<file path="src/rtl/array_pkg.sv">
// Shared constants for the 2r1w 64-word array port scheduler.
package array_pkg;
  localparam int ADR_W   = 6;
  localparam int WORDS   = 64;
  localparam int IDW_DEF = 3;

  localparam int RD0 = 0;
  localparam int RD1 = 1;
  localparam int WR0 = 2;

  function automatic int wrap_inc(input int idx, input int n);
    return (idx + 1 >= n) ? 0 : idx + 1;
  endfunction
endpackage

</file>
<file path="src/rtl/array_port_scheduler_if.sv">
// Requester-side bus and predecoder-side port outputs of the array scheduler.
interface array_port_scheduler_if
  import array_pkg::*;
#(
  parameter int NREQ = 4,
  parameter int IDW  = IDW_DEF
);
  logic                   stall;
  logic [NREQ-1:0]        req_valid;
  logic [NREQ-1:0]        req_write;
  logic [NREQ*ADR_W-1:0]  req_adr;
  logic [NREQ-1:0]        req_ready;
  logic                   rd_enb_0;
  logic [ADR_W-1:0]       rd_adr_0;
  logic                   rd_enb_1;
  logic [ADR_W-1:0]       rd_adr_1;
  logic                   wr_enb_0;
  logic [ADR_W-1:0]       wr_adr_0;
  logic [IDW-1:0]         wr_id;
  logic                   rsp_valid_0;
  logic [IDW-1:0]         rsp_id_0;
  logic                   rsp_valid_1;
  logic [IDW-1:0]         rsp_id_1;

  modport master (
    output stall, req_valid, req_write, req_adr,
    input  req_ready, rd_enb_0, rd_adr_0, rd_enb_1, rd_adr_1,
           wr_enb_0, wr_adr_0, wr_id, rsp_valid_0, rsp_id_0, rsp_valid_1, rsp_id_1
  );

  modport slave (
    input  stall, req_valid, req_write, req_adr,
    output req_ready, rd_enb_0, rd_adr_0, rd_enb_1, rd_adr_1,
           wr_enb_0, wr_adr_0, wr_id, rsp_valid_0, rsp_id_0, rsp_valid_1, rsp_id_1
  );
endinterface

</file>
<file path="src/rtl/rr_pick.sv">
// Combinational round-robin picker: first set request at or after i_start, wrapping.
module rr_pick #(
  parameter int NREQ = 4,
  parameter int IW   = 3
) (
  input  logic [NREQ-1:0] i_req,
  input  logic [IW-1:0]   i_start,
  output logic            o_found,
  output logic [IW-1:0]   o_idx,
  output logic [NREQ-1:0] o_onehot
);
  logic [NREQ-1:0] w_ge;
  logic [NREQ-1:0] w_hi;
  logic [NREQ-1:0] w_sel;

  // Prefer requests at/after the pointer; otherwise wrap to the lowest index.
  always_comb begin
    w_ge = '0;
    for (int i = 0; i < NREQ; i++) begin
      w_ge[i] = (IW'(i) >= i_start);
    end
    w_hi     = i_req & w_ge;
    w_sel    = (|w_hi) ? w_hi : i_req;
    o_onehot = w_sel & (~w_sel + NREQ'(1));
    o_found  = |i_req;
    o_idx    = '0;
    for (int i = 0; i < NREQ; i++) begin
      o_idx = o_idx | (o_onehot[i] ? IW'(i) : IW'(0));
    end
  end
endmodule

</file>
<file path="src/rtl/array_port_scheduler.sv">
// Round-robin scheduler mapping NREQ requesters onto two read ports and one write port.
module array_port_scheduler
  import array_pkg::*;
#(
  parameter int NREQ   = 4,
  parameter int RD_LAT = 2,
  parameter int IDW    = IDW_DEF
) (
  input logic                   clk,
  input logic                   reset,
  array_port_scheduler_if.slave bus
);
  logic [ADR_W-1:0] w_adr [NREQ];
  logic [NREQ-1:0]  w_wr_req, w_rd_elig, w_wr_oh, w_p0_oh, w_p1_oh;
  logic             w_wr_found, w_p0_found, w_p1_found;
  logic [IDW-1:0]   w_wr_idx, w_p0_idx, w_p1_idx, w_p1_start, w_rd_ptr_nxt;
  logic [ADR_W-1:0] w_wr_adr, w_p0_adr, w_p1_adr;

  logic [IDW-1:0]    r_wr_ptr, r_rd_ptr, r_wr_id;
  logic [2:0]        r_enb;
  logic [ADR_W-1:0]  r_adr [3];
  logic [IDW-1:0]    r_rd_id [2];
  logic [RD_LAT-1:0] r_pv0, r_pv1;
  logic [IDW-1:0]    r_pid0 [RD_LAT];
  logic [IDW-1:0]    r_pid1 [RD_LAT];

  for (genvar g = 0; g < NREQ; g++) begin : g_adr
    assign w_adr[g] = bus.req_adr[g*ADR_W +: ADR_W];
  end

  assign w_wr_req   = bus.req_valid & bus.req_write;
  assign w_p1_start = IDW'(wrap_inc(int'(w_p0_idx), NREQ));

  rr_pick #(.NREQ(NREQ), .IW(IDW)) u_pick_wr (
    .i_req(w_wr_req), .i_start(r_wr_ptr),
    .o_found(w_wr_found), .o_idx(w_wr_idx), .o_onehot(w_wr_oh)
  );
  rr_pick #(.NREQ(NREQ), .IW(IDW)) u_pick_rd0 (
    .i_req(w_rd_elig), .i_start(r_rd_ptr),
    .o_found(w_p0_found), .o_idx(w_p0_idx), .o_onehot(w_p0_oh)
  );
  rr_pick #(.NREQ(NREQ), .IW(IDW)) u_pick_rd1 (
    .i_req(w_rd_elig & ~w_p0_oh), .i_start(w_p1_start),
    .o_found(w_p1_found), .o_idx(w_p1_idx), .o_onehot(w_p1_oh)
  );

  // Winner addresses; reads hitting the winning write word wait a cycle (no bypass).
  always_comb begin
    w_wr_adr = '0;
    w_p0_adr = '0;
    w_p1_adr = '0;
    for (int i = 0; i < NREQ; i++) begin
      w_wr_adr = w_wr_adr | ({ADR_W{w_wr_oh[i]}} & w_adr[i]);
      w_p0_adr = w_p0_adr | ({ADR_W{w_p0_oh[i]}} & w_adr[i]);
      w_p1_adr = w_p1_adr | ({ADR_W{w_p1_oh[i]}} & w_adr[i]);
    end
    w_rd_elig = '0;
    for (int i = 0; i < NREQ; i++) begin
      w_rd_elig[i] = bus.req_valid[i] & ~bus.req_write[i] &
                     ~(w_wr_found & (w_adr[i] == w_wr_adr));
    end
  end

  // Read pointer follows the last read granted this cycle.
  always_comb begin
    if (w_p1_found) begin
      w_rd_ptr_nxt = IDW'(wrap_inc(int'(w_p1_idx), NREQ));
    end else if (w_p0_found) begin
      w_rd_ptr_nxt = IDW'(wrap_inc(int'(w_p0_idx), NREQ));
    end else begin
      w_rd_ptr_nxt = r_rd_ptr;
    end
  end

  assign bus.req_ready = {NREQ{~bus.stall}} & (w_wr_oh | w_p0_oh | w_p1_oh);

  // Port enables, held addresses/IDs and arbitration pointers.
  always_ff @(posedge clk or posedge reset) begin
    if (reset) begin
      r_enb      <= 3'b000;
      r_adr[RD0] <= '0;
      r_adr[RD1] <= '0;
      r_adr[WR0] <= '0;
      r_rd_id[0] <= '0;
      r_rd_id[1] <= '0;
      r_wr_id    <= '0;
      r_wr_ptr   <= '0;
      r_rd_ptr   <= '0;
    end else begin
      r_enb[RD0] <= ~bus.stall & w_p0_found;
      r_enb[RD1] <= ~bus.stall & w_p1_found;
      r_enb[WR0] <= ~bus.stall & w_wr_found;
      if (!bus.stall && w_p0_found) begin
        r_adr[RD0] <= w_p0_adr;
        r_rd_id[0] <= w_p0_idx;
      end
      if (!bus.stall && w_p1_found) begin
        r_adr[RD1] <= w_p1_adr;
        r_rd_id[1] <= w_p1_idx;
      end
      if (!bus.stall && w_wr_found) begin
        r_adr[WR0] <= w_wr_adr;
        r_wr_id    <= w_wr_idx;
        r_wr_ptr   <= IDW'(wrap_inc(int'(w_wr_idx), NREQ));
      end
      if (!bus.stall) begin
        r_rd_ptr <= w_rd_ptr_nxt;
      end
    end
  end

  // Read-response shift registers, one {valid,id} stage per cycle of array latency.
  always_ff @(posedge clk or posedge reset) begin
    if (reset) begin
      r_pv0 <= '0;
      r_pv1 <= '0;
      for (int k = 0; k < RD_LAT; k++) begin
        r_pid0[k] <= '0;
        r_pid1[k] <= '0;
      end
    end else begin
      r_pv0[0]  <= r_enb[RD0];
      r_pv1[0]  <= r_enb[RD1];
      r_pid0[0] <= r_rd_id[0];
      r_pid1[0] <= r_rd_id[1];
      for (int k = 1; k < RD_LAT; k++) begin
        r_pv0[k]  <= r_pv0[k-1];
        r_pv1[k]  <= r_pv1[k-1];
        r_pid0[k] <= r_pid0[k-1];
        r_pid1[k] <= r_pid1[k-1];
      end
    end
  end

  assign bus.rd_enb_0    = r_enb[RD0];
  assign bus.rd_adr_0    = r_adr[RD0];
  assign bus.rd_enb_1    = r_enb[RD1];
  assign bus.rd_adr_1    = r_adr[RD1];
  assign bus.wr_enb_0    = r_enb[WR0];
  assign bus.wr_adr_0    = r_adr[WR0];
  assign bus.wr_id       = r_wr_id;
  assign bus.rsp_valid_0 = r_pv0[RD_LAT-1];
  assign bus.rsp_id_0    = r_pid0[RD_LAT-1];
  assign bus.rsp_valid_1 = r_pv1[RD_LAT-1];
  assign bus.rsp_id_1    = r_pid1[RD_LAT-1];
endmodule

</file>
<file path="src/flat_wrapper.sv">
// flat-port wrapper written by rule: the top's interface ports become plain ports
module array_port_scheduler_flat import array_pkg::*;
#(
  parameter int NREQ   = 4,
  parameter int RD_LAT = 2,
  parameter int IDW    = IDW_DEF
)
  (clk, reset, bus_stall, bus_req_valid, bus_req_write, bus_req_adr, bus_req_ready, bus_rd_enb_0, bus_rd_adr_0, bus_rd_enb_1, bus_rd_adr_1, bus_wr_enb_0, bus_wr_adr_0, bus_wr_id, bus_rsp_valid_0, bus_rsp_id_0, bus_rsp_valid_1, bus_rsp_id_1);
  array_port_scheduler_if #(.NREQ(NREQ), .IDW(IDW)) bus_i ();
  input logic clk;
  input logic reset;
  input wire logic [$bits(bus_i.stall)-1:0] bus_stall;
  input wire logic [$bits(bus_i.req_valid)-1:0] bus_req_valid;
  input wire logic [$bits(bus_i.req_write)-1:0] bus_req_write;
  input wire logic [$bits(bus_i.req_adr)-1:0] bus_req_adr;
  output wire logic [$bits(bus_i.req_ready)-1:0] bus_req_ready;
  output wire logic [$bits(bus_i.rd_enb_0)-1:0] bus_rd_enb_0;
  output wire logic [$bits(bus_i.rd_adr_0)-1:0] bus_rd_adr_0;
  output wire logic [$bits(bus_i.rd_enb_1)-1:0] bus_rd_enb_1;
  output wire logic [$bits(bus_i.rd_adr_1)-1:0] bus_rd_adr_1;
  output wire logic [$bits(bus_i.wr_enb_0)-1:0] bus_wr_enb_0;
  output wire logic [$bits(bus_i.wr_adr_0)-1:0] bus_wr_adr_0;
  output wire logic [$bits(bus_i.wr_id)-1:0] bus_wr_id;
  output wire logic [$bits(bus_i.rsp_valid_0)-1:0] bus_rsp_valid_0;
  output wire logic [$bits(bus_i.rsp_id_0)-1:0] bus_rsp_id_0;
  output wire logic [$bits(bus_i.rsp_valid_1)-1:0] bus_rsp_valid_1;
  output wire logic [$bits(bus_i.rsp_id_1)-1:0] bus_rsp_id_1;
  assign bus_i.stall = bus_stall;
  assign bus_i.req_valid = bus_req_valid;
  assign bus_i.req_write = bus_req_write;
  assign bus_i.req_adr = bus_req_adr;
  assign bus_req_ready = bus_i.req_ready;
  assign bus_rd_enb_0 = bus_i.rd_enb_0;
  assign bus_rd_adr_0 = bus_i.rd_adr_0;
  assign bus_rd_enb_1 = bus_i.rd_enb_1;
  assign bus_rd_adr_1 = bus_i.rd_adr_1;
  assign bus_wr_enb_0 = bus_i.wr_enb_0;
  assign bus_wr_adr_0 = bus_i.wr_adr_0;
  assign bus_wr_id = bus_i.wr_id;
  assign bus_rsp_valid_0 = bus_i.rsp_valid_0;
  assign bus_rsp_id_0 = bus_i.rsp_id_0;
  assign bus_rsp_valid_1 = bus_i.rsp_valid_1;
  assign bus_rsp_id_1 = bus_i.rsp_id_1;
  array_port_scheduler #(.NREQ(NREQ), .RD_LAT(RD_LAT), .IDW(IDW)) u_core (.clk(clk), .reset(reset), .bus(bus_i));
endmodule
</file>
<file path="config.mk">
export PLATFORM = ihp-sg13g2
export DESIGN_NAME = array_port_scheduler_flat
export DESIGN_NICKNAME = d
export VERILOG_FILES = /design/src/rtl/array_pkg.sv /design/src/rtl/array_port_scheduler_if.sv /design/src/rtl/rr_pick.sv /design/src/rtl/array_port_scheduler.sv /design/src/flat_wrapper.sv
export SDC_FILE = /design/constraint.sdc
export NUM_CORES = 1
export LEC_CHECK = 0
export BUFFER_PORTS_ARGS = -buffer_cell sg13g2_buf_2
export CORE_MARGIN = 22
export CORE_UTILIZATION = 50
export DETAILED_ROUTE_END_ITERATION = 6
export PLACE_DENSITY = 0.76
export SKIP_LAST_GASP = 1
export SYNTH_ARGS = -nofsm -noshare
export SYNTH_HDL_FRONTEND = slang
export SYNTH_SLANG_ARGS = --single-unit
</file>
<file path="constraint.sdc">
create_clock -name clk -period 2.74 [get_ports clk]
set_input_delay 0.137 -clock clk [delete_from_list [all_inputs] [get_ports clk]]
set_output_delay 0.137 -clock clk [all_outputs]
set_load 0.05 [all_outputs]
</file>
; ---- After elaboration in Yosys (flattened, before gate mapping)
; Index checks and enable logic that the tools add are counted.
[totals]
register_bits = 52
input_bits = 35
out_inout_bits = 36
elab_cells = 135
[op_classes]
addsub = 6
order_cmp = 15
eq_ne = 4
mux = 17
bitwise = 66
reduce_logical = 12
[ops]
columns = op, n
row1 = $and A6 B6 Y6, 12
row2 = $or A6 B6 Y6, 9
row3 = $and A4 B4 Y4, 9
row4 = $eq A6 B6 Y1, 4
row5 = $reduce_or A4 Y1, 6
row6 = $ge A1 B3 Y1 const A, 6
row7 = $ge A2 B3 Y1 const A, 6
row8 = $not A4 Y4, 4
row9 = $and A1 B1 Y1, 15
row10 = $mux W3, 5
row11 = $add A3 B1 Y4 const B, 3
row12 = $add A4 B1 Y4 const B, 3
row13 = $ge A4 B3 Y1 const B, 3
row14 = $mux W2, 6
row15 = $mux W4, 3
row16 = $not A1 Y1, 9
row17 = $or A3 B3 Y3, 3
row18 = $or A4 B4 Y4, 2
row19 = $or A1 B2 Y2, 3
row20 = $logic_and A1 B1 Y1, 3
row21 = $mux W1, 3
row22 = $reduce_and A2 Y1, 1
row23 = $reduce_bool A2 Y1, 1
row24 = $logic_not A1 Y1, 1

; ---- Logic depth before layout (Yosys ltp)
; Gate-level depths: netlist (run 1).
[logic_depth]
ltp_word = 41
mapped_depth = 17
depth_no_buf = 13

; ---- Hierarchy
; A second synthesis (run 1) with hierarchy kept.
[unflattened]
cells_unflattened = 375
area_unflattened_um2 = 5737.3
[by_module_without_submodules]
columns = mod, instances, cells_each, area_each_um2, seq_area_each_um2
row1 = array_port_scheduler, 1, 264, 4746.8, 2449.4
row2 = rr_pick, 3, 37, 330.1, 0.0

; ---- Worst setup path after synthesis (run 1)
; No wires, ideal clock.
[synth_timing]
path_kind = register -> output
from = register u_core.r_wr_ptr[1]
to = output port bus_req_ready[0]
arrival_ns = 2.227
t_required_ns = 2.603
path_slack_ns = 0.376
path_stages_with_launch = 16
path_buffers = 3
path_cell_list = dfrbpq_1 -> buf_8 -> nand4_1 -> and3_1 -> or2_2 -> a221oi_1 -> xor2_1 -> and4_1 -> a21oi_2 -> buf_8 -> inv_1 -> nand4_1 -> nand3_1 -> buf_2 -> nor3_1 -> nor2_1
[synth_via]
elab_chain_len = 36
word_cells_on_any_way = 62
classes_between = 4 x add/sub / 9 x order compare / 4 x eq/ne / 7 x mux / 35 x bitwise / 3 x reduce/logical
[synth_rtl]
columns = element, line_no
row1 = from (decl), array_port_scheduler.sv:19  ; logic [IDW-1:0] r_wr_ptr, r_rd_ptr, r_wr_id;
row2 = from (signal assigned), array_port_scheduler.sv:104  ; r_wr_ptr <= IDW'(wrap_inc(int'(w_wr_idx), NREQ));
row3 = $ge A1 B3 Y1 / $ge A2 B3 Y1 (equally long branches), rr_pick.sv:20  ; w_ge[i] = (IW'(i) >= i_start);
row4 = $and A4 B4 Y4 *, rr_pick.sv:22  ; w_hi = i_req & w_ge;
row5 = $reduce_or A4 Y1, rr_pick.sv:23  ; w_sel = (|w_hi) ? w_hi : i_req;
row6 = $mux W4 *, rr_pick.sv:23
row7 = $not A4 Y4, rr_pick.sv:24  ; o_onehot = w_sel & (~w_sel + NREQ'(1));
row8 = $add A4 B1 Y4, rr_pick.sv:24
row9 = $and A4 B4 Y4 *, rr_pick.sv:24
row10 = $and A6 B6 Y6, array_port_scheduler.sv:53  ; w_wr_adr = w_wr_adr | ({ADR_W{w_wr_oh[i]}} & w_adr[i]);
row11 = [20 not listed], -
row12 = $and A4 B4 Y4, rr_pick.sv:22
row13 = $reduce_or A4 Y1, rr_pick.sv:23
row14 = $mux W4, rr_pick.sv:23
row15 = $not A4 Y4, rr_pick.sv:24
row16 = $add A4 B1 Y4, rr_pick.sv:24
row17 = $and A4 B4 Y4, rr_pick.sv:24
row18 = $or A4 B4 Y4 *, array_port_scheduler.sv:75  ; assign bus.req_ready = {NREQ{~bus.stall}} & (w_wr_oh | w_p0_oh | w_p1_oh);
row19 = $and A4 B4 Y4 *, array_port_scheduler.sv:75
row20 = to (decl), flat_wrapper.sv:16  ; output wire logic [$bits(bus_i.req_ready)-1:0] bus_req_ready;
; Every way passes the cells marked *; elsewhere a longest branch is shown, timed or not.

; ---- Worst setup path after layout (run 1)
[layout_timing]
from = register u_core.r_wr_ptr[1]
to = output port bus_req_ready[3]
; The elaborated chain is that of the path after synthesis.

==> results.cfg, run 1 <==
[die]
well_tap_count = 0
initial_core_util = 0.513
rows = 28
io_pins = 71
die_w_um = 152
core_area_sq_um = 11400
die_area_sq_um = 23200
die_h_um = 152

[place]
place_congestion = 0.532
hpwlAfterDp_um = 12200
placed_cells = 505
dpl-instance-area_sq_um = 6480
port_buffers = 67

[sta]
post-route-period-util = 0.949
finalMaxSlewViolations = 0
fmax_ghz = 0.385
hold_viol_final = 0
finalClockSkew_ns = 0.0132
setup_violations = 0
whs_ns = 0.148
worst_slew_pin_slew_ns = 0.474
drv_fanout = 0
max_slew_margin = 0.811
fin_crit_ns = 2.60
rsz0062_at_grt = true

[cells_and_area]
drive_gt1_frac = 0.210
fin_nets = 580
area_delta_synth_final_pct = 18.8
design_area_sq_um = 6960
antenna_cells = 0
stdcell_count = 548

[worst_hold_path]
min_path_type = input port to flip-flop

[logic_synthesis]
syn-cell-area_sq_um = 5860
synth_comb_area_leader = compound AO/OA/AOI/OAI gates
yosysWarnings = 1
seq_area_frac_synth = 0.360
syn_inst = 421
synth-xor-area-share = 0.0322
synth-compound-area-share = 0.287
synth-simple-area-share = 0.195
ys_seq_elements = 43
syn_area_per_cell_sq_um = 13.9
synthDistinctLibCells = 33
ys.flop_type = dfrbpq_1
muxShareOfSynthArea = 0.0186

[critical_path]
start_kind = flip-flop
crit_fanout = 6
critPathArrivalTime_ns = 2.46
critPathCaptureType = output port
required_ns = 2.60
crit_type = flip-flop to output port

[global_route]
grtUsagemetal2 = 0.206
grt_use_metal3 = 0.143
busiest_layer = Metal2
grt_max_degree = 9
grt_pass1_wl_um = 23100
antenna_found_initial = 0
grt_use_metal4 = 0.00651
overflow = 0
grt_pass1_vias = 3632
gr-usage-all-layers = 0.0868

[routing]
drt_first_iter_violations = 311
route.metal4.wl_um = 1240
vias_per_cell = 6.88
drc = 0
wl_metal2_um = 6830
vias = 3772
wirelength_um = 15200
ant_nets = 0
wl_metal3_um = 7100
firstDrtPassIters = 4
wl_per_cell_um = 27.7

[clocking]
cts_max_level = 3
path_clk_slew_ns = 0.06
clock_latency_ns = 0.24
cts_tree = done
clock_sinks = 43
cts_buffers = 9
ctsHoldBuffers = 0
clockBufferDepth = 2
clockRootBuffer = buf_4

[power_and_ir_drop]
p_int_mw = 1.37
leakagePower_nw = 315
switchingPower_mw = 0.645
switching_share = 0.320
clock_power_share = 0.137
comb_power_share = 0.338
pwr-share-seq = 0.525
vdd_drop_max_uv = 3350
powerDensity_nw_per_um2 = 290

[status]
status = finished, final reports clean

[flow_run]
drv_cap = 0
[synthesized netlist by cell type (3+ instances only)]
| cell | number | share of area |
|---|---|---|
| a221oi_1 | 26 | 0.064 |
| nand4_1 | 3 | 0.0056 |
| a21oi_1 | 30 | 0.046 |
| a22oi_1 | 46 | 0.085 |
| and2_1 | 9 | 0.014 |
| dfrbpq_1 | 43 | 0.36 |
| mux2_1 | 6 | 0.019 |
| buf_2 | 13 | 0.020 |
| nor2_1 | 28 | 0.035 |
| inv_1 | 36 | 0.033 |
| a21oi_2 | 7 | 0.017 |
| and3_1 | 7 | 0.015 |
| nand2_1 | 32 | 0.040 |
| nand3_1 | 10 | 0.015 |
| buf_1 | 18 | 0.022 |
| and4_1 | 3 | 0.0074 |
| a21o_1 | 8 | 0.017 |
| buf_8 | 5 | 0.020 |
| o21ai_1 | 36 | 0.056 |
| xnor2_1 | 11 | 0.027 |
| nand2b_1 | 9 | 0.014 |
| or2_1 | 8 | 0.012 |
| nor3_1 | 12 | 0.019 |
[path summary, 6_finish.rpt]
path | depth (start not counted) | end | start | slack (ns)
setup / recovery | 17 | bus_req_ready[3] | u_core.r_wr_ptr[1] | 0.14
hold reg to reg | 0 | u_core.bus.rsp_id_0[1] | u_core.r_pid0[4] | 0.19
setup reg to reg | 17 | u_core.r_rd_id[0] | u_core.r_wr_ptr[1] | 0.28
min in group asynchronous | 2 | u_core.r_enb[2] | reset | 0.21
hold / removal | 3 | u_core.bus.rd_adr_0[4] | bus_req_adr[16] | 0.15
max in group asynchronous | 6 | u_core.r_rd_id[1] | reset | 1.81
[critical path, stage by stage, from the launching register on]
cell and delay (ns):
dfrbpq_2 0.23, nand4_1 0.12, buf_2 0.12, buf_1 0.08, and3_1 0.11, or2_1 0.15, a221oi_1 0.16, buf_2 0.13
xnor2_1 0.08, nor4_2 0.17, a21o_2 0.19, buf_2 0.13, nor2_1 0.04, a22oi_1 0.10, a21oi_2 0.09, nor3_1 0.10
nor2_1 0.06, buf_2 0.16
[final cells by class]
| cell class | instances | area (sq um) |
|---|---|---|
| multi-input cells | 303 | 3170 |
| clock inverters | 5 | 27.2 |
| tie cells | 3 | 21.8 |
| flip-flops and latches | 43 | 2110 |
| fillers | 629 | 4470 |
| clock buffers | 9 | 131 |
| repair buffers | 149 | 1300 |
| inverters | 36 | 196 |
[routing by layer]
layer / vias up / part of all wire
Metal5: - / 0.0025
Metal3: 240 / 0.47
Metal2: 1727 / 0.45
Metal4: 8 / 0.081
Metal1: 1797 / -
[repair_timing]
| action | in CTS | in global routing |
|---|---|---|
| pin swaps | 7 | 8 |
| setup buffers | 12 | 17 |
| hold endpoints to repair | 0 | 0 |
| gates cloned | 0 | 0 |
| setup endpoints to repair | 4 | 12 |
| resized for setup | 1 | 16 |
[power by group through the flow]
stage / Combinational, mW / Clock [mW] / Sequential [mW]
global placement: 0.631 / 0 / 1.07
detailed placement: 0.638 / 0 / 1.07
CTS: 0.653 / 0.277 / 1.06
global route: 0.728 / 0.301 / 1.07
finish: 0.682 / 0.275 / 1.06
floorplan: 0.337 / 0 / 1.18
[cell usage in the layout (no fill, tap or decap), drive strengths merged, types with 6 or more instances in the layout]
master,Yosys,layout
a21o,8,8
nand2,33,33
nand3,10,10
mux2,6,6
a21oi,37,37
a22oi,46,46
nor2,30,30
a221oi,26,26
and3,7,7
and2,9,9
xnor2,11,11
buf,38,158
nand2b,9,9
o21ai,36,36
dfrbpq,43,43
nor3,12,12
or2,9,9
inv,36,41
[kinds of logic after synthesis]
group / count (synthesis)
other: 1
and+or+nand+nor: 131
DFF: 43
AOI/OAI and AO/OA: 153
buffers and inverters: 74
xor gates and xnor gates: 13
muxes: 6
[registers in the layout, summed over array words and instances (netlist names)]
register             flops
u_core.bus.rd_adr_0      6
u_core.bus.rd_adr_1      6
u_core.bus.wr_adr_0      6
u_core.r_rd_id           4
u_core.r_enb             3
u_core.bus.rsp_id_0      2
u_core.bus.rsp_id_1      2
u_core.bus.wr_id         2
u_core.r_pid0            2
u_core.r_pid1            2
u_core.r_pv0             2
u_core.r_pv1             2
u_core.r_rd_ptr          2
u_core.r_wr_ptr          2
[metrics by stage]
| stage | power [mW] | TNS, ns | setup slack [ns] | utilization |
|---|---|---|---|---|
| 2_1_floorplan | 1.52 | 0 | 0.376 | - |
| 3_3_place_gp | 1.70 | 0 | 0.0813 | 0.567 |
| 3_5_place_dp | 1.71 | 0 | 0.0424 | 0.567 |
| 4_1_cts | 1.99 | 0 | 0.0176 | 0.591 |
| 5_1_grt | 2.10 | -0.0710 | -0.0462 | 0.609 |
| 6_report | 2.02 | 0 | 0.140 | 0.609 |
Power figures use the tool's default switching activity.
==> run 2, diff against run 1 <==
- clock period: 2.74 -> 2.65 ns (I/O delays scaled with it)
==> results.cfg, run 2 (synthesis results as in run 1) <==
[critical_path]
worst_r2r_endpoint = u_core.r_rd_ptr[1]
crit_fanout = 6
cpPeakStageDelay_ns = 0.24
timing.rr.start = u_core.r_wr_ptr[0]
r2r_setup_slack_ns = 0.15
reg2reg_depth = 17
crit_cells = 16
required_ns = 2.52
critPathArrivalTime_ns = 2.50
crit_type = flip-flop to output port
slowest_stage = dfrbpq_2
path_cells = nand4_1 > buf_2 > buf_1 > and3_1 > or2_1 > a221oi_1 > buf_2 > xnor2_1 > nor4_2 > a21o_2 > xnor2_1 > nand2b_1 > a21oi_2 > nor3_1 > nor2_1 > buf_4
start_kind = flip-flop
path_buf_inv = 4
cp_top_family = simple AND/OR/NAND/NOR gates
critPathCaptureType = output port

[routing]
ant_nets = 0
drt_first_iter_violations = 314
wirelength_um = 15400
drc = 0
vias = 3767
vias_per_cell = 6.66
wl_per_cell_um = 27.2
firstDrtPassIters = 4

[sta]
hold_viol_final = 0
layout_setup_ws_ns = 0.0217
finalSetupTns_ns = 0
finalMaxSlewViolations = 0
drv_fanout = 0
fmax_ghz = 0.380
worst_slew_pin_slew_ns = 0.466
setup_violations = 0
whs_ns = 0.134
fin_crit_ns = 2.63
max_slew_margin = 0.814
rsz0062_at_grt = true
post-route-period-util = 0.992
finalClockSkew_ns = 0.0147

[status]
status = finished, final reports clean

[power_and_ir_drop]
leakagePower_nw = 300
powerDensity_nw_per_um2 = 294
vdd_drop_max_uv = 6080

[cells_and_area]
multi_input_area_sq_um = 3220
final_cell_mix = buf_1, buf_2, a22oi_1, inv_1, dfrbpq_1
antenna_cells = 0
drive_gt1_frac = 0.226
nFillCells = 638
area_delta_synth_final_pct = 22.7
stdcell_count = 566
mostFrequentLayoutCell = buf_1
ff_latch_area_sq_um = 2110
fin_nets = 598

[clocking]
cts_buffers = 9
clock_sinks = 43
cts_tree = done
cts_max_level = 3
clockBufferDepth = 2
clock_latency_ns = 0.23
ctsHoldBuffers = 0
path_clk_slew_ns = 0.06
clockRootBuffer = buf_4

[die]
io_pins = 71
well_tap_count = 0
core_area_sq_um = 11400
die_w_um = 152
die_h_um = 152
initial_core_util = 0.513
rows = 28
die_area_sq_um = 23200

[global_route]
grt_max_degree = 9
antenna_found_initial = 0
grt_use_metal4 = 0.00513
grt_use_metal3 = 0.145
overflow = 0
grt_pass1_vias = 3639
busiest_layer = Metal2
grt_pass1_wl_um = 23400
gr-usage-all-layers = 0.0861
grtUsagemetal2 = 0.202

[place]
port_buffers = 67
place_congestion = 0.538
placed_cells = 516
place_ws_ns = 0.0460
hpwlAfterDp_um = 12100

[flow_run]
drv_cap = 0

[worst_hold_path]
holdPathStages = 3
hold_end = u_core.bus.rd_adr_0[4]
min_path_type = input port to flip-flop
min_from = bus_req_adr[16]
[run 2: cell types whose count changed in the layout (fill, tap and decap cells not counted), sizes merged]
cell	previous run	this run
buf	158	176
[run 2: timing repair]
item	in CTS	in global routing
hold endpoints to repair	0	0
resized for setup	5	34
cloned	0	0
setup endpoints to repair	4	18
setup buffers	14	22
pin swaps	9	25
[run 2: final cells by class]
cell class,instances,share of cell area
Timing Repair Buffer,167,0.206
Tie cell,3,0.00303
Clock inverter,5,0.00379
Sequential cell,43,0.293
Multi-Input combinational cell,303,0.448
Clock buffer,9,0.0182
Inverter,36,0.0273
[run 2: worst max path at each step]
stage,startpoint,to
after floorplan,u_core.r_wr_ptr[1],bus_req_ready[0]
after global placement,bus_req_write[2],bus_req_ready[0]
after detailed placement,u_core.r_wr_ptr[0],u_core.bus.rd_adr_1[2]
after CTS,u_core.r_wr_ptr[0],bus_req_ready[3]
after global routing,u_core.r_wr_ptr[0],bus_req_ready[3]
final,u_core.r_wr_ptr[0],bus_req_ready[3]
[run 2: tightest hold or removal path, delay by kind of cell]
family / cells / cell delay [ns]
buffers and inverters: 1 / 0.07
AOI/OAI and AO/OA: 2 / 0.14
[run 2: stage by stage]
| stage | area, sq um | utilization | power [mW] |
|---|---|---|---|
| 2_1_floorplan | 5870 | - | 1.57 |
| 3_3_place_gp | 6550 | 0.573 | 1.76 |
| 3_5_place_dp | 6550 | 0.573 | 1.77 |
| 4_1_cts | 6840 | 0.599 | 2.06 |
| 5_1_grt | 7190 | 0.629 | 2.20 |
| 6_report | 7190 | 0.629 | 2.11 |
[run 2: where the power goes]
| group | switching, mW | internal, mW |
|---|---|---|
| Combinational | 0.481 | 0.249 |
| Sequential | 0.0452 | 1.05 |
| Clock | 0.152 | 0.131 |
| Total | 0.678 | 1.43 |
[run 2: metal layers]
| layer | wire length (um) | part of all wire |
|---|---|---|
| Metal2 | 6890 | 0.45 |
| Metal3 | 7250 | 0.47 |
| Metal4 | 1240 | 0.081 |
| Metal5 | 10 | 0.00065 |
==> run 3, diff against run 2 <==
- CTS_CLUSTER_SIZE: unset -> 7
- PLACE_DENSITY: 0.76 -> unset
- PLACE_DENSITY_LB_ADDON: unset -> 0.05
- SYNTH_HIERARCHICAL: unset -> 1
==> results.cfg, run 3 <==
[power_and_ir_drop]
vdd_drop_max_uv = 6500
powerDensity_nw_per_um2 = 258
total_power_mw = 2.33
leakagePower_nw = 211

[routing]
vias = 4396
wl_per_cell_um = 24.9
wirelength_um = 18000
ant_nets = 0
drt_first_iter_violations = 451
firstDrtPassIters = 5
drc = 0
vias_per_cell = 6.11

[sta]
setup_violations = 25
finalMaxSlewViolations = 0
worst_slew_pin_slew_ns = 0.327
drv_fanout = 0
hold_viol_final = 0
post-route-period-util = 1.42
fin_crit_ns = 3.76
fmax_ghz = 0.266
max_slew_margin = 0.870
layout_setup_ws_ns = -1.11
whs_ns = 0.164
rsz0062_at_grt = true
finalClockSkew_ns = 0.0167

[cells_and_area]
fin_nets = 751
mostFrequentLayoutCell = buf_1
final_cell_mix = buf_1, buf_2, dfrbpq_1, a22oi_1
drive_gt1_frac = 0.272
stdcell_count = 720
antenna_cells = 0
nFillCells = 490
fin_util = 0.798
design_area_sq_um = 9040
area_delta_synth_final_pct = 57.5

[critical_path]
slowest_stage = dfrbpq_2
crit_type = flip-flop to output port
critPathArrivalTime_ns = 3.63
required_ns = 2.52
critPathCaptureType = output port
crit_fanout = 7
cpPeakStageDelay_ns = 0.23
start_kind = flip-flop

[die]
die_h_um = 151
io_pins = 71
die_w_um = 151
initial_core_util = 0.507
rows = 28
core_area_sq_um = 11300
well_tap_count = 0
die_area_sq_um = 22800

[logic_synthesis]
ys.flop_type = dfrbpq_1
yosysTopAreaCell = dfrbpq_1
synthTopCellsByCount = a21oi_1, dfrbpq_1, a22oi_1
synth_most_common_cell = a21oi_1
seq_area_frac_synth = 0.427
yosysWarnings = 7
syn_area_per_cell_sq_um = 15.3
ys_seq_elements = 50
syn-cell-area_sq_um = 5740
syn_inst = 375
ys_top_cells_by_area = dfrbpq_1, a21oi_1, a22oi_1
synthDistinctLibCells = 29
synth_top_area_frac = 0.427

[global_route]
gr-usage-all-layers = 0.104
antenna_found_initial = 0
overflow = 0
grt_pass1_wl_um = 26300
grt_pass1_vias = 4107
grt_max_degree = 9

[place]
place_congestion = 0.519
port_buffers = 70
hpwlAfterDp_um = 12300
dpl-instance-area_sq_um = 7660
placed_cells = 599

[clocking]
ctsHoldBuffers = 0
clock_latency_ns = 0.25
cts_buffers = 9
cts_tree = done
cts_max_level = 3
path_clk_slew_ns = 0.07
clockBufferDepth = 2
clockRootBuffer = buf_4
clock_sinks = 50

[flow_run]
drv_cap = 0

[status]
status = finished, violations left
violations = negative setup slack

[worst_hold_path]
min_path_type = input port to flip-flop
[run 3: power breakdown]
group          total [mW]  switching [mW]  internal, mW
sequential           1.23          0.0412          1.19
clock               0.316           0.184         0.132
combinational       0.783           0.459         0.324
[run 3: worst paths after layout]
path / startpoint / to / slack, ns / cells after the start
hold / removal: bus_stall / u_core/r_rd_ptr[1] / 0.16 / 3
setup / recovery: u_core/r_wr_ptr[0] / bus_req_ready[2] / -1.11 / 28
max in group asynchronous: reset / u_core/bus.wr_adr_0[4] / 1.91 / 4
hold reg to reg: u_core/r_pv1[0] / u_core/r_pv1[1] / 0.20 / 0
setup reg to reg: u_core/r_wr_ptr[0] / u_core/bus.rd_adr_1[3] / -1.04 / 30
min in group asynchronous: reset / u_core/r_rd_ptr[0] / 0.19 / 2
[run 3: metal layers]
layer | global-route usage | vias up | wire length (um)
Metal5 | 0 | - | 69
Metal1 | - | 2068 | -
Metal2 | 0.256 | 1963 | 8300
Metal4 | 0.0102 | 14 | 1890
Metal3 | 0.162 | 351 | 7700
[run 3: repair_timing]
action                     in CTS  in global routing
cloned                          0                  0
setup endpoints to repair      22                 29
pin swaps                      63                 72
setup buffers                 112                 47
gates resized for setup        39                 48
[run 3: cell type report]
type | instances | area (sq um) | area share
Sequential cell | 50 | 2450 | 0.271
Tie cell | 24 | 174 | 0.0193
Clock inverter | 6 | 32.7 | 0.00361
Inverter | 23 | 131 | 0.0144
Timing Repair Buffer | 324 | 2810 | 0.310
Clock buffer | 9 | 131 | 0.0144
Multi-Input combinational cell | 284 | 3310 | 0.367
[run 3: kinds of logic after synthesis]
family | synth area share
AOI/OAI and AO/OA | 0.266
other | 0.00506
DFF | 0.427
muxes | 0.0474
xor gates and xnor gates | 0.0278
and+or+nand+nor | 0.179
buffers and inverters | 0.0474
[run 3: metrics by stage]
step / setup TNS, ns / setup WS [ns]
6_report: -17.59 / -1.11
5_1_grt: -22.10 / -1.29
4_1_cts: -10.90 / -0.684
3_5_place_dp: -12.07 / -0.761
3_3_place_gp: -10.00 / -0.643
2_1_floorplan: -4.65 / -0.370
[run 3: worst max-delay path, delay by kind of cell (launching register included)]
kind	cells	cell delay, ns
AOI/OAI and AO/OA	11	1.44
buffers and inverters	7	0.74
and+or+nand+nor	8	0.72
xor gates and xnor gates	2	0.26
DFF	1	0.23
